## src/rtl/scarf_pkg.sv

```systemverilog
// Shared types and widths for the SCARF SPI front end and its byte bus.
package scarf_pkg;

    localparam int SCARF_ID_W   = 7;
    localparam int SCARF_BYTE_W = 8;

    typedef enum logic [1:0] {
        IDLE,
        ID_BYTE,
        DATA_BYTE
    } scarf_fe_state_t;

    typedef struct packed {
        logic sclk_rise;
        logic sclk_fall;
        logic cs_fall;
        logic cs_rise;
    } scarf_edges_t;

endpackage

```

## src/rtl/scarf_sync.sv

```systemverilog
// Multi-flop synchroniser for one asynchronous input, reset to a chosen level.
module scarf_sync #(
    parameter int   STAGES  = 2,
    parameter logic RST_VAL = 1'b0
) (
    input  logic clk,
    input  logic rst_n_sync,
    input  logic d,
    output logic q
);

    logic [STAGES-1:0] sync_q;
    logic [STAGES-1:0] sync_d;

    always_comb begin
        sync_d = {sync_q[STAGES-2:0], d};
    end

    always_ff @(posedge clk or negedge rst_n_sync) begin
        if (!rst_n_sync) sync_q <= {STAGES{RST_VAL}};
        else             sync_q <= sync_d;
    end

    assign q = sync_q[STAGES-1];

endmodule

```

## src/rtl/scarf_spi_frontend.sv

```systemverilog
// SPI mode-0 slave that turns an oversampled SPI stream into SCARF byte-bus strobes
// (byte0 = {rnw, slave_id}) and shifts the slaves' read data back out on miso.
module scarf_spi_frontend
    import scarf_pkg::*;
#(
    parameter int                    SYNC_STAGES = 2,
    parameter logic [SCARF_ID_W-1:0] IDLE_ID     = 7'h00
) (
    input  logic                    clk,
    input  logic                    rst_n_sync,
    input  logic                    spi_sclk,
    input  logic                    spi_cs_n,
    input  logic                    spi_mosi,
    output logic                    spi_miso,
    output logic                    spi_miso_oe,
    output logic [SCARF_BYTE_W-1:0] data_out,
    output logic                    data_out_valid,
    output logic                    data_out_finished,
    output logic [SCARF_ID_W-1:0]   slave_id,
    output logic                    rnw,
    input  logic [SCARF_BYTE_W-1:0] read_data_in
);

    // bit 0 = sclk, bit 1 = cs_n (idles high), bit 2 = mosi
    localparam logic [2:0] SYNC_RST = 3'b010;

    logic [2:0] sync_in;
    logic [2:0] sync_out;
    logic       sclk_s, cs_n_s, mosi_s;

    assign sync_in = {spi_mosi, spi_cs_n, spi_sclk};

    for (genvar i = 0; i < 3; i++) begin : g_sync
        scarf_sync #(
            .STAGES  (SYNC_STAGES),
            .RST_VAL (SYNC_RST[i])
        ) u_sync (
            .clk        (clk),
            .rst_n_sync (rst_n_sync),
            .d          (sync_in[i]),
            .q          (sync_out[i])
        );
    end

    assign sclk_s = sync_out[0];
    assign cs_n_s = sync_out[1];
    assign mosi_s = sync_out[2];

    scarf_fe_state_t           state_q, state_d;
    logic                      sclk_dly_q, cs_n_dly_q;
    logic [2:0]                bit_cnt_q, bit_cnt_d;
    logic [SCARF_BYTE_W-1:0]   rx_sr_q, rx_sr_d;
    logic [SCARF_BYTE_W-1:0]   tx_sr_q, tx_sr_d;
    logic                      reload_q, reload_d;
    logic [SCARF_BYTE_W-1:0]   data_out_q, data_out_d;
    logic                      valid_q, valid_d;
    logic                      finished_q, finished_d;
    logic                      fin_pend_q, fin_pend_d;
    logic [SCARF_ID_W-1:0]     slave_id_q, slave_id_d;
    logic                      rnw_q, rnw_d;

    scarf_edges_t              edges;
    logic                      active, rise_ok, fall_ok, byte_done, data_done;
    logic [SCARF_BYTE_W-1:0]   rx_next;

    always_comb begin
        edges.sclk_rise = sclk_s & ~sclk_dly_q;
        edges.sclk_fall = ~sclk_s & sclk_dly_q;
        edges.cs_fall   = ~cs_n_s & cs_n_dly_q;
        edges.cs_rise   = cs_n_s & ~cs_n_dly_q;
        // sclk is only honoured inside a transfer, so idle-bus toggling is dropped
        active    = (state_q != IDLE);
        rise_ok   = active & edges.sclk_rise;
        fall_ok   = active & edges.sclk_fall;
        byte_done = rise_ok & (bit_cnt_q == 3'd7);
        data_done = byte_done & (state_q == DATA_BYTE);
        rx_next   = {rx_sr_q[SCARF_BYTE_W-2:0], mosi_s};
    end

    always_ff @(posedge clk or negedge rst_n_sync) begin
        if (!rst_n_sync) state_q <= IDLE;
        else             state_q <= state_d;
    end

    always_comb begin
        state_d = state_q;
        case (state_q)
            IDLE:      if (edges.cs_fall) state_d = ID_BYTE;
            ID_BYTE:   if (edges.cs_rise) state_d = IDLE;
                       else if (byte_done) state_d = DATA_BYTE;
            DATA_BYTE: if (edges.cs_rise) state_d = IDLE;
            default:   state_d = IDLE;
        endcase
    end

    always_comb begin
        bit_cnt_d  = bit_cnt_q;
        rx_sr_d    = rx_sr_q;
        tx_sr_d    = tx_sr_q;
        reload_d   = reload_q;
        data_out_d = data_out_q;
        slave_id_d = slave_id_q;
        rnw_d      = rnw_q;
        valid_d    = 1'b0;
        finished_d = fin_pend_q;
        fin_pend_d = 1'b0;

        if (rise_ok) begin
            rx_sr_d   = rx_next;
            bit_cnt_d = bit_cnt_q + 3'd1;
        end
        if (byte_done) begin
            reload_d = 1'b1;
            if (state_q == ID_BYTE) begin
                rnw_d      = rx_next[SCARF_BYTE_W-1];
                slave_id_d = rx_next[SCARF_ID_W-1:0];
            end else begin
                data_out_d = rx_next;
                valid_d    = 1'b1;
            end
        end
        // Slaves have half an sclk period after byte done to present read data.
        if (fall_ok) begin
            if (reload_q) begin
                tx_sr_d  = read_data_in;
                reload_d = 1'b0;
            end else begin
                tx_sr_d = {tx_sr_q[SCARF_BYTE_W-2:0], 1'b0};
            end
        end
        if (!active && edges.cs_fall) begin
            bit_cnt_d = '0;
            rx_sr_d   = '0;
            tx_sr_d   = '0;
            reload_d  = 1'b0;
        end
        if (active && edges.cs_rise) begin
            bit_cnt_d  = '0;
            rx_sr_d    = '0;
            tx_sr_d    = '0;
            reload_d   = 1'b0;
            slave_id_d = IDLE_ID;
            rnw_d      = 1'b0;
            // a byte finishing on the closing edge keeps valid and finished apart
            if (data_done) fin_pend_d = 1'b1;
            else           finished_d = 1'b1;
        end
    end

    always_ff @(posedge clk or negedge rst_n_sync) begin
        if (!rst_n_sync) begin
            sclk_dly_q <= 1'b0;
            cs_n_dly_q <= 1'b1;
            bit_cnt_q  <= '0;
            rx_sr_q    <= '0;
            tx_sr_q    <= '0;
            reload_q   <= 1'b0;
            data_out_q <= '0;
            valid_q    <= 1'b0;
            finished_q <= 1'b0;
            fin_pend_q <= 1'b0;
            slave_id_q <= IDLE_ID;
            rnw_q      <= 1'b0;
        end else begin
            sclk_dly_q <= sclk_s;
            cs_n_dly_q <= cs_n_s;
            bit_cnt_q  <= bit_cnt_d;
            rx_sr_q    <= rx_sr_d;
            tx_sr_q    <= tx_sr_d;
            reload_q   <= reload_d;
            data_out_q <= data_out_d;
            valid_q    <= valid_d;
            finished_q <= finished_d;
            fin_pend_q <= fin_pend_d;
            slave_id_q <= slave_id_d;
            rnw_q      <= rnw_d;
        end
    end

    assign spi_miso_oe       = ~cs_n_s;
    assign spi_miso          = spi_miso_oe & tx_sr_q[SCARF_BYTE_W-1];
    assign data_out          = data_out_q;
    assign data_out_valid    = valid_q;
    assign data_out_finished = finished_q;
    assign slave_id          = slave_id_q;
    assign rnw               = rnw_q;

endmodule

```

## config.mk

```make
export PLATFORM = ihp-sg13g2
export DESIGN_NAME = scarf_spi_frontend
export DESIGN_NICKNAME = d
export VERILOG_FILES = /design/src/rtl/scarf_pkg.sv /design/src/rtl/scarf_sync.sv /design/src/rtl/scarf_spi_frontend.sv
export SDC_FILE = /design/constraint.sdc
export NUM_CORES = 1
export LEC_CHECK = 0
export BUFFER_PORTS_ARGS = -buffer_cell sg13g2_buf_1
export CAP_MARGIN = 5
export CELL_PAD_IN_SITES_DETAIL_PLACEMENT = 2
export CELL_PAD_IN_SITES_GLOBAL_PLACEMENT = 2
export CORE_UTILIZATION = 25
export CTS_BUF_LIST = sg13g2_buf_4 sg13g2_buf_8 sg13g2_buf_16
export DETAILED_ROUTE_END_ITERATION = 6
export PLACE_DENSITY = 0.52
export SLEW_MARGIN = 40
export SYNTH_ARGS = -nofsm -noshare
export SYNTH_HDL_FRONTEND = slang
export SYNTH_SLANG_ARGS = --single-unit
```

## constraint.sdc

```tcl
create_clock -name clk -period 2.34 [get_ports clk]
set_input_delay 0.234 -clock clk [delete_from_list [all_inputs] [get_ports clk]]
set_output_delay 0.234 -clock clk [all_outputs]
set_load 0.01 [all_outputs]
```

Yosys cells after proc, flatten, opt, wreduce, memory -nomap -nowiden --
Index checks and enable logic that the tools add are counted.
Storage, ports and cells: logic and storage cells 81, input bits 13, output and inout bits 20, bits in registers 48
Cells by class: bitwise logic cells 14, mux-type cells 32, add/sub/neg operators 1, reduce and logical (&&, ||, !) cells 12, eq/ne operators 6
Operators by type and width (count):
- 2-to-1 mux 7 bit | 6
- 2-to-1 mux 8 bit | 4
- 2-to-1 mux 1 bit | 14
- bitwise AND 1 bit | 9
- 2-to-1 mux 3 bit | 3
- 2-to-1 mux 2 bit | 4
- one-hot mux 2 bit (3 select lines) | 1
- nonzero test 2 bit | 3
- nonzero test 3 bit | 2
- inverter 1 bit | 5
- != test 2 bit (second input constant) | 2
- AND reduction 2 bit | 2
- adder 3 x 1 -> 3 bit (second input constant) | 1
- == test 3 bit (second input constant) | 1
- != test 3 bit (second input constant) | 1
- AND reduction 3 bit | 1
- == test 2 x 1 -> 1 bit (second input constant) | 1
- == test 2 bit (second input constant) | 1
- logical AND 1 bit | 2
- zero test 2 bit | 1
- zero test 1 bit | 1

Longest topological paths before layout --
Gate-level depths: netlist (run 1).
word-level depth 9, depth in mapped cells 7, gate-level depth less buffers 4

Hierarchy --
Synthesis (run 1) repeated with hierarchy kept, for this count alone.
Second synthesis, totals: cell total of the unflattened synthesis 197, area, all modules 3870.1 um^2
Modules (own cells, without submodules):
- scarf_spi_frontend | seq. area each 2057.5 um^2, area each 3561.6 um^2, times used 1, cells each 189
- scarf_sync at g_sync[0].u_sync ... | seq. area each 98.0 um^2, area each 98.0 um^2, times used 2, cells each 2
- scarf_sync at g_sync[1].u_sync | seq. area each 98.0 um^2, area each 112.5 um^2, times used 1, cells each 4

Worst setup path after synthesis (run 1) --
Ideal clock, no wire load.
path kind reg-to-reg, from register state_q[0], to register data_out_q[0] (netlist: data_out[0]), arrival time 0.871 ns, cell stages (with the launch flop) 8, path slack 1.351 ns, data required time 2.222 ns, clock period less this slack 0.989 ns, buffers on the path 3, library setup time 0.118 ns, cells stage by stage dfrbpq_1 > or2_1 > buf_2 > and3_1 > buf_8 > nand2_2 > buf_8 > mux2_1
Between the ends: word-level cells in the longest chain between the ends 4, elaborated cells on any way between the ends 6, classes of those cells 1 x eq/ne; 3 x bitwise; 2 x reduce/logical
RTL lines:
- start, declared | RTL line scarf_spi_frontend.sv:49 | scarf_fe_state_t state_q, state_d;
- start signal, assigned | RTL line scarf_spi_frontend.sv:82 | else state_q <= state_d;
- nonzero test 2 bit | RTL line scarf_spi_frontend.sv:72 | active = (state_q != IDLE);
- bitwise AND 1 bit | RTL line scarf_spi_frontend.sv:73 | rise_ok = active & edges.sclk_rise;
- bitwise AND 1 bit | RTL line scarf_spi_frontend.sv:75 | byte_done = rise_ok & (bit_cnt_q == 3'd7);
- AND reduction 2 bit (no line) *
- end signal, assigned | RTL line scarf_spi_frontend.sv:171 | data_out_q <= data_out_d;
- end, declared | RTL line scarf_spi_frontend.sv:55 | logic [SCARF_BYTE_W-1:0] data_out_q, data_out_d;
Every way passes the cells marked *; elsewhere a longest branch is shown, timed or not. A chain may end at the register's enable or synchronous reset.

Final worst setup path (run 1) --
from register state_q[0], to register data_out_q[3] (netlist: data_out[3])
The elaborated chain is that of the path after synthesis.

==> results by group, run 1 <==
Outcome
  • Result of the run: finished clean

Critical path
  • WP data required: 2460 ps
  • Category of cells accounting for the largest share of critical-path delay: simple AND/OR/NAND/NOR gates
  • Critical Path Source Type: flip-flop
  • Sequence of cells on the critical path: or2_1 > and3_1 > nand2_2 > buf_1 > mux2_1
  • Stages on the worst setup path: 5
  • Worst reg-to-reg path cell count: 5
  • Signal arrival time at the worst endpoint: 1330 ps
  • Worst-path fanout max: 8
  • Cell with the largest stage delay on the worst path: sg13g2_dfrbpq_1
  • CP peak stage delay: 250 ps
  • Buf+Inv Stages, Crit Path: 1
  • Startpoint-to-endpoint class of the critical path: flip-flop to flip-flop
  • Critical Path Sink Type: flip-flop

Yosys
  • Distinct cells, synth: 27
  • Cell types with the highest counts after synthesis: sg13g2_dfrbpq_1, sg13g2_nor2_1, sg13g2_nand2_1
  • Dominant cell by count in the synthesized netlist: sg13g2_dfrbpq_1
  • Post-Synthesis Net Count: 197
  • Commonest register cell after synthesis: sg13g2_dfrbpq_1
  • Synth Warn #: 1
  • Proportion of synthesized chip area in sequential cells: 0.639
  • Ranking of synthesized cells by area: sg13g2_dfrbpq_1, sg13g2_mux2_1, sg13g2_nor2_1, sg13g2_nand2_1, sg13g2_nand3_1
  • Yosys top cell area share: 0.639
  • Largest area contributor in the netlist: sg13g2_dfrbpq_1
  • Post-Syn Area: 0.00368 mm2
  • Number of synthesized register bits: 48
  • Mapped Avg Cell Area: 20.0 um2
  • Synthesized instance count: 184

Detailed routing
  • Detailed-router iteration count before antenna repair: 4
  • Total via count after detailed routing: 1,408
  • Initial DRC Count: 40
  • Post-detailed-route wirelength per cell: 29.8 um
  • Number of nets with antenna violations after routing: 0
  • Routed length on Metal2: 3540 um
  • Detail Route Metal3 WL: 3320 um
  • Wire length after detailed routing: 6850 um
  • Amount of wire on Metal4 after detailed routing: 0 um
  • Number of vias per cell: 6.12
  • Remaining design rule violation count: 0

STA
  • Final hold slack: 75.7 ps
  • TNS Setup: 0 ps
  • RSZ-0062 raised after global routing: no
  • Max_slew headroom: 0.850
  • Max-slew violation count: 0
  • Max-fanout violation count: 0
  • Number of setup violations in the final report: 0
  • Number of failing hold endpoints at the final stage: 0
  • Post-route fraction of the period consumed by the critical path: 0.517
  • Setup clock skew after layout: 4.23 ps
  • Final worst path period need: 1210 ps
  • Max Clk Rate: 827 MHz
  • Worst path setup slack after routing: 1130 ps
  • Least-Margin Pin Slew: 376 ps

Die
  • Height of the chip: 156 um
  • Full die area: 0.0244 mm2
  • Horizontal die dimension: 156 um
  • Standard cell core area: 0.0142 mm2
  • Initial Util: 0.260
  • Tapcells: 0
  • Num rows: 31
  • Boundary Pins: 33

GRT
  • Metal2 routing resource usage after global routing: 0.0920
  • GRT Overall Usage: 0.0409
  • Initial antenna violation count: 0
  • Largest net degree at the start of global routing: 9
  • Via count of the first global-routing pass: 1,664
  • First-pass GRT wire length: 10,800 um
  • Metal4 Use GR: 0
  • Global-route layer with the greatest usage: Metal2
  • GR Metal3 Demand/Resource: 0.0732
  • GRT overflow: 0

CTS
  • TritonCTS Buffers: 9
  • Post-CTS resize count: 0
  • Clock latency at the later pin of the worst-skew pair: 230 ps
  • TritonCTS clock tree: done
  • Sinks on Clock Net: 48
  • Clock transition time at the flip-flop clock pins of the worst setup and hold paths: 50 ps
  • Hold buffer count at CTS: 0
  • Clock Tree Buf Depth: 2
  • Buffer cell driving the clock tree root: sg13g2_buf_4
  • Post-CTS setup buffer count: 0
  • CTS H-tree depth: 3

Placement
  • Worst setup slack after placement: 1120 ps
  • Number of buffers inserted by port buffering: 32
  • Final GP Congestion: 0.455
  • Hpwl dp: 5000 um

Cells and area
  • Layout cell share with drive strength beyond 1: 0.0609
  • Final nets: 245
  • Count of filler cells inserted in the layout: 1,006
  • FF/Latch Area: 0.00235 mm2
  • Synth-to-layout area growth: 9.81%
  • Number of diodes: 0
  • Area of the multi-input gates: 0.00116 mm2

Power and ir drop
  • Leakage power: 638 nW
  • IR Drop Worst-Case VDD: 3.61 mV
  • Design Power: 1.62 mW
  • PD cells: 402 mW/mm2

Hold path
  • Hold path depth: 1
  • Class of the most critical hold timing path: input pin to flip-flop

Job
  • Max cap viols: 0
flip-flops by register name (all words and copies together) (netlist names):
name and cells:
bit_cnt_q 3, sclk_dly_q 1, g_sync.u_sync.sync_q 6, data_out_valid 1, cs_n_dly_q 1, rx_sr_q 7, rnw 1, state_q 2
slave_id 7, data_out_finished 1, tx_sr_q 8, fin_pend_q 1, data_out 8, reload_q 1
layer usage:
metal   up-vias  part of all wire
Metal3        0              0.48
Metal2      664              0.52
Metal5        -                 0
Metal1      744                 -
Metal4        0                 0
final timing paths:
check	start	endpoint	slack [ps]
setup / recovery	state_q[0]	data_out[3]	1130
hold / removal	spi_sclk	g_sync[0].u_sync.sync_q[0]	80
setup reg to reg	state_q[0]	data_out[3]	1130
hold reg to reg	g_sync[1].u_sync.sync_q[0]	g_sync[1].u_sync.sync_q[1]	200
max in group asynchronous	rst_n_sync	data_out[5]	1500
min in group asynchronous	rst_n_sync	data_out[0]	260
layout make-up:
cell class                 count  share of cell area
sequential                    48               0.582
clock buffer                   9              0.0323
timing repair buffer          45              0.0808
multi-input combinational    114               0.286
inverter                      14              0.0189
metrics by stage:
stage / utilization / area (um2) / instances
6_report: 0.285 / 4040 / 230
5_1_grt: 0.285 / 4040 / 230
4_1_cts: 0.285 / 4040 / 230
3_5_place_dp: 0.276 / 3910 / 221
3_3_place_gp: 0.276 / 3910 / 221
2_1_floorplan: - / 3680 / 184
cells in the final DEF (no fill, tap or decap):
cell / synthesis / routed
sg13g2_buf_4: 0 / 9
sg13g2_xnor2_1: 1 / 1
sg13g2_nand2b_1: 4 / 4
sg13g2_nand4_1: 2 / 2
sg13g2_or2_1: 1 / 1
sg13g2_nor3_2: 1 / 1
sg13g2_and2_1: 2 / 2
sg13g2_o21ai_1: 10 / 10
sg13g2_nor2b_1: 2 / 2
sg13g2_nand3b_1: 1 / 1
sg13g2_nand2_1: 17 / 17
sg13g2_inv_1: 14 / 14
sg13g2_nor2_1: 19 / 19
sg13g2_a21oi_1: 10 / 10
sg13g2_a21oi_2: 1 / 1
sg13g2_a22oi_1: 1 / 1
sg13g2_and3_2: 1 / 1
sg13g2_nor3_1: 9 / 9
sg13g2_mux2_1: 15 / 15
sg13g2_and3_1: 1 / 1
sg13g2_buf_1: 3 / 45
sg13g2_nor2b_2: 1 / 1
sg13g2_nand2_2: 1 / 1
sg13g2_nand3_1: 12 / 12
sg13g2_xor2_1: 2 / 2
sg13g2_dfrbpq_1: 48 / 48
power breakdown:
group	switching, mW	internal (mW)	total [mW]
registers	0.0242	1.17	1.19
clock network	0.175	0.141	0.317
logic	0.0665	0.0457	0.112
total	0.266	1.36	1.62
kinds of logic after synthesis:
logic type	after synthesis	share of synthesized area
and+or+nand+nor	74	0.172
DFF	48	0.639
AOI/OAI and AO/OA	22	0.0562
buffers and inverters	22	0.0468
muxes	15	0.0740
xor gates and xnor gates	3	0.0118
Note: power is estimated with default switching activity, not from simulation.
==> run 2, diff against run 1 <==
==> constraint.sdc (replaced) <==
create_clock -name clk -period 1.2 [get_ports clk]
set_input_delay 0.12 -clock clk [delete_from_list [all_inputs] [get_ports clk]]
set_output_delay 0.12 -clock clk [all_outputs]
set_load 0.01 [all_outputs]
==> run 2 against run 1 <==
Register-to-register slack worse by 1000 ps. Combinational power is 120% higher. Routed wire length down 0.98%. Sequential share of layout area shrank 2.4 points. Final cell count up 6.1%. Power is 96% higher. Global-route usage up 0.090 points. Critical endpoint is now slave_id[0]. Largest cell class unchanged. Largest power group unchanged.
==> results by group, run 2 (synthesis gave the netlist of run 1 again) <==
Outcome
  • Result of the run: finished clean

GRT
  • GRT Overall Usage: 0.0418 (+0.000902)
  • Via count of the first global-routing pass: 1,688 (+1.4%)
  • First-pass GRT wire length: 11,200 um (+3.4%)
  • Largest net degree at the start of global routing: 9 (unchanged)
  • GRT overflow: 0 (unchanged)
  • Initial antenna violation count: 0 (unchanged)

Detailed routing
  • Number of nets with antenna violations after routing: 0 (unchanged)
  • Post-detailed-route wirelength per cell: 27.8 um (-6.7%)
  • Number of vias per cell: 5.74 (-6.2%)
  • Wire length after detailed routing: 6790 um (-0.98%)
  • Detailed-router iteration count before antenna repair: 3 (-1)
  • Initial DRC Count: 67 (+68%)
  • Remaining design rule violation count: 0 (unchanged)
  • Total via count after detailed routing: 1,401 (-0.50%)

CTS
  • Clock latency at the later pin of the worst-skew pair: 240 ps (about the same)
  • Post-CTS setup buffer count: 0 (unchanged)
  • Buffer cell driving the clock tree root: sg13g2_buf_4
  • Clock transition time at the flip-flop clock pins of the worst setup and hold paths: 50 ps (about the same)
  • TritonCTS clock tree: done
  • Sinks on Clock Net: 48 (unchanged)
  • CTS H-tree depth: 3 (unchanged)
  • Clock Tree Buf Depth: 2 (unchanged)
  • TritonCTS Buffers: 9 (unchanged)

Die
  • Initial Util: 0.260 (unchanged)
  • Height of the chip: 156 um (unchanged)
  • Num rows: 31 (unchanged)
  • Boundary Pins: 33 (unchanged)
  • Tapcells: 0 (unchanged)
  • Standard cell core area: 0.0142 mm2 (unchanged)
  • Horizontal die dimension: 156 um (unchanged)
  • Full die area: 0.0244 mm2 (unchanged)

Cells and area
  • Fin util: 0.297 (+0.0124)
  • Commonest non-fill, non-tap cell in the layout: sg13g2_buf_1
  • Final nets: 259 (+5.7%)
  • Synth-to-layout area growth: 14.6%
  • Top library cells by usage in the layout, fill and taps aside: sg13g2_buf_1, sg13g2_dfrbpq_1, sg13g2_nor2_1
  • Post-route standard cell area excluding fillers: 0.00422 mm2 (+4.4%)
  • Layout cell share with drive strength beyond 1: 0.0902 (+0.0293)
  • Number of diodes: 0 (unchanged)
  • Non-filler cells in the finished layout: 244 (+6.1%)

STA
  • Max Clk Rate: 937 MHz (+13%)
  • Final hold slack: 87.4 ps (+11.7 ps)
  • Setup clock skew after layout: 4.55 ps (+0.317 ps)
  • Post-route fraction of the period consumed by the critical path: 0.889 (+0.372)
  • Number of failing hold endpoints at the final stage: 0 (unchanged)
  • Number of setup violations in the final report: 0 (unchanged)
  • Max_slew headroom: 0.898 (+0.0480)
  • Least-Margin Pin Slew: 255 ps (-120 ps)
  • Final worst path period need: 1070 ps (-143 ps)
  • TNS Setup: 0 ps (unchanged)
  • Worst path setup slack after routing: 133 ps (-997 ps)
  • Max-slew violation count: 0 (unchanged)
  • RSZ-0062 raised after global routing: no
  • Max-fanout violation count: 0 (unchanged)

Critical path
  • WP data required: 1310 ps (-1150 ps)
  • Startpoint-to-endpoint class of the critical path: flip-flop to flip-flop
  • Critical Path Source Type: flip-flop
  • Worst-path fanout max: 6 (-2)
  • Signal arrival time at the worst endpoint: 1170 ps (-160 ps)
  • Critical Path Sink Type: flip-flop

Power and ir drop
  • PD cells: 756 mW/mm2 (+88%)
  • Design Power: 3.19 mW (+96%)
  • IR Drop Worst-Case VDD: 7.68 mV (+110%)
  • Leakage power: 631 nW (-1.2%)

Placement
  • Worst setup slack after placement: 136 ps (-983 ps)
  • Hpwl dp: 5070 um (+1.3%)
  • Cell area after placement: 0.00403 mm2 (+3.1%)
  • Number of buffers inserted by port buffering: 32 (unchanged)
  • Cell Count Post-Placement: 232 (+5.0%)
  • Final GP Congestion: 0.455 (-0.11%)

Job
  • Max cap viols: 0 (unchanged)

Hold path
  • Class of the most critical hold timing path: input pin to flip-flop
-- run 2: changes by cell type in the layout (fill, tap and decap cells not counted) --
cell and delta:
sg13g2_nand2b_2 +1, sg13g2_nand2b_1 -1, sg13g2_buf_2 +5, sg13g2_dlygate4sd3_1 +3
sg13g2_buf_1 +4, sg13g2_buf_8 +2
-- run 2: metal layers --
layer / global-route usage / wire length, um
Metal2: 0.101 / 3610
Metal4: 0 / 0
Metal5: 0 / 0
Metal3: 0.0696 / 3180
-- run 2: cell type report --
cell class / instances / area [um2]
clock buffers: 9 / 131
multi-input cells: 114 / 1160
inverters: 14 / 76.2
fillers: 996 / 9960
repair buffers: 59 / 497
flip-flops and latches: 48 / 2350
-- run 2: path summary, 6_finish.rpt --
check	from	slack, ps	to	cells after the start
hold reg to reg	g_sync[0].u_sync.sync_q[0]	200	g_sync[0].u_sync.sync_q[1]	0
setup reg to reg	bit_cnt_q[0]	130	slave_id[0]	5
min in group asynchronous	rst_n_sync	220	g_sync[2].u_sync.sync_q[0]	1
hold / removal	read_data_in[0]	90	tx_sr_q[0]	3
setup / recovery	bit_cnt_q[0]	130	slave_id[0]	5
max in group asynchronous	rst_n_sync	700	slave_id[5]	3
-- run 2: timing repair --
action / in CTS / in global routing
endpoints found under the setup margin: 0 / 1
endpoints found under the hold margin: 3 / 0
hold buffers: 3 / 0
gates resized for setup: 0 / 1
-- run 2: report_power, final --
group / switching, mW / total (mW) / internal, mW
sequential: 0.0468 / 2.33 / 2.28
clock: 0.340 / 0.616 / 0.276
combinational: 0.133 / 0.244 / 0.112
-- run 2: worst max-delay path, stage by stage, from the launching register on --
cell	delay (ps)
sg13g2_dfrbpq_1	230
sg13g2_and3_2	180
sg13g2_and3_1	160
sg13g2_buf_1	180
sg13g2_nand3_1	130
sg13g2_o21ai_1	60
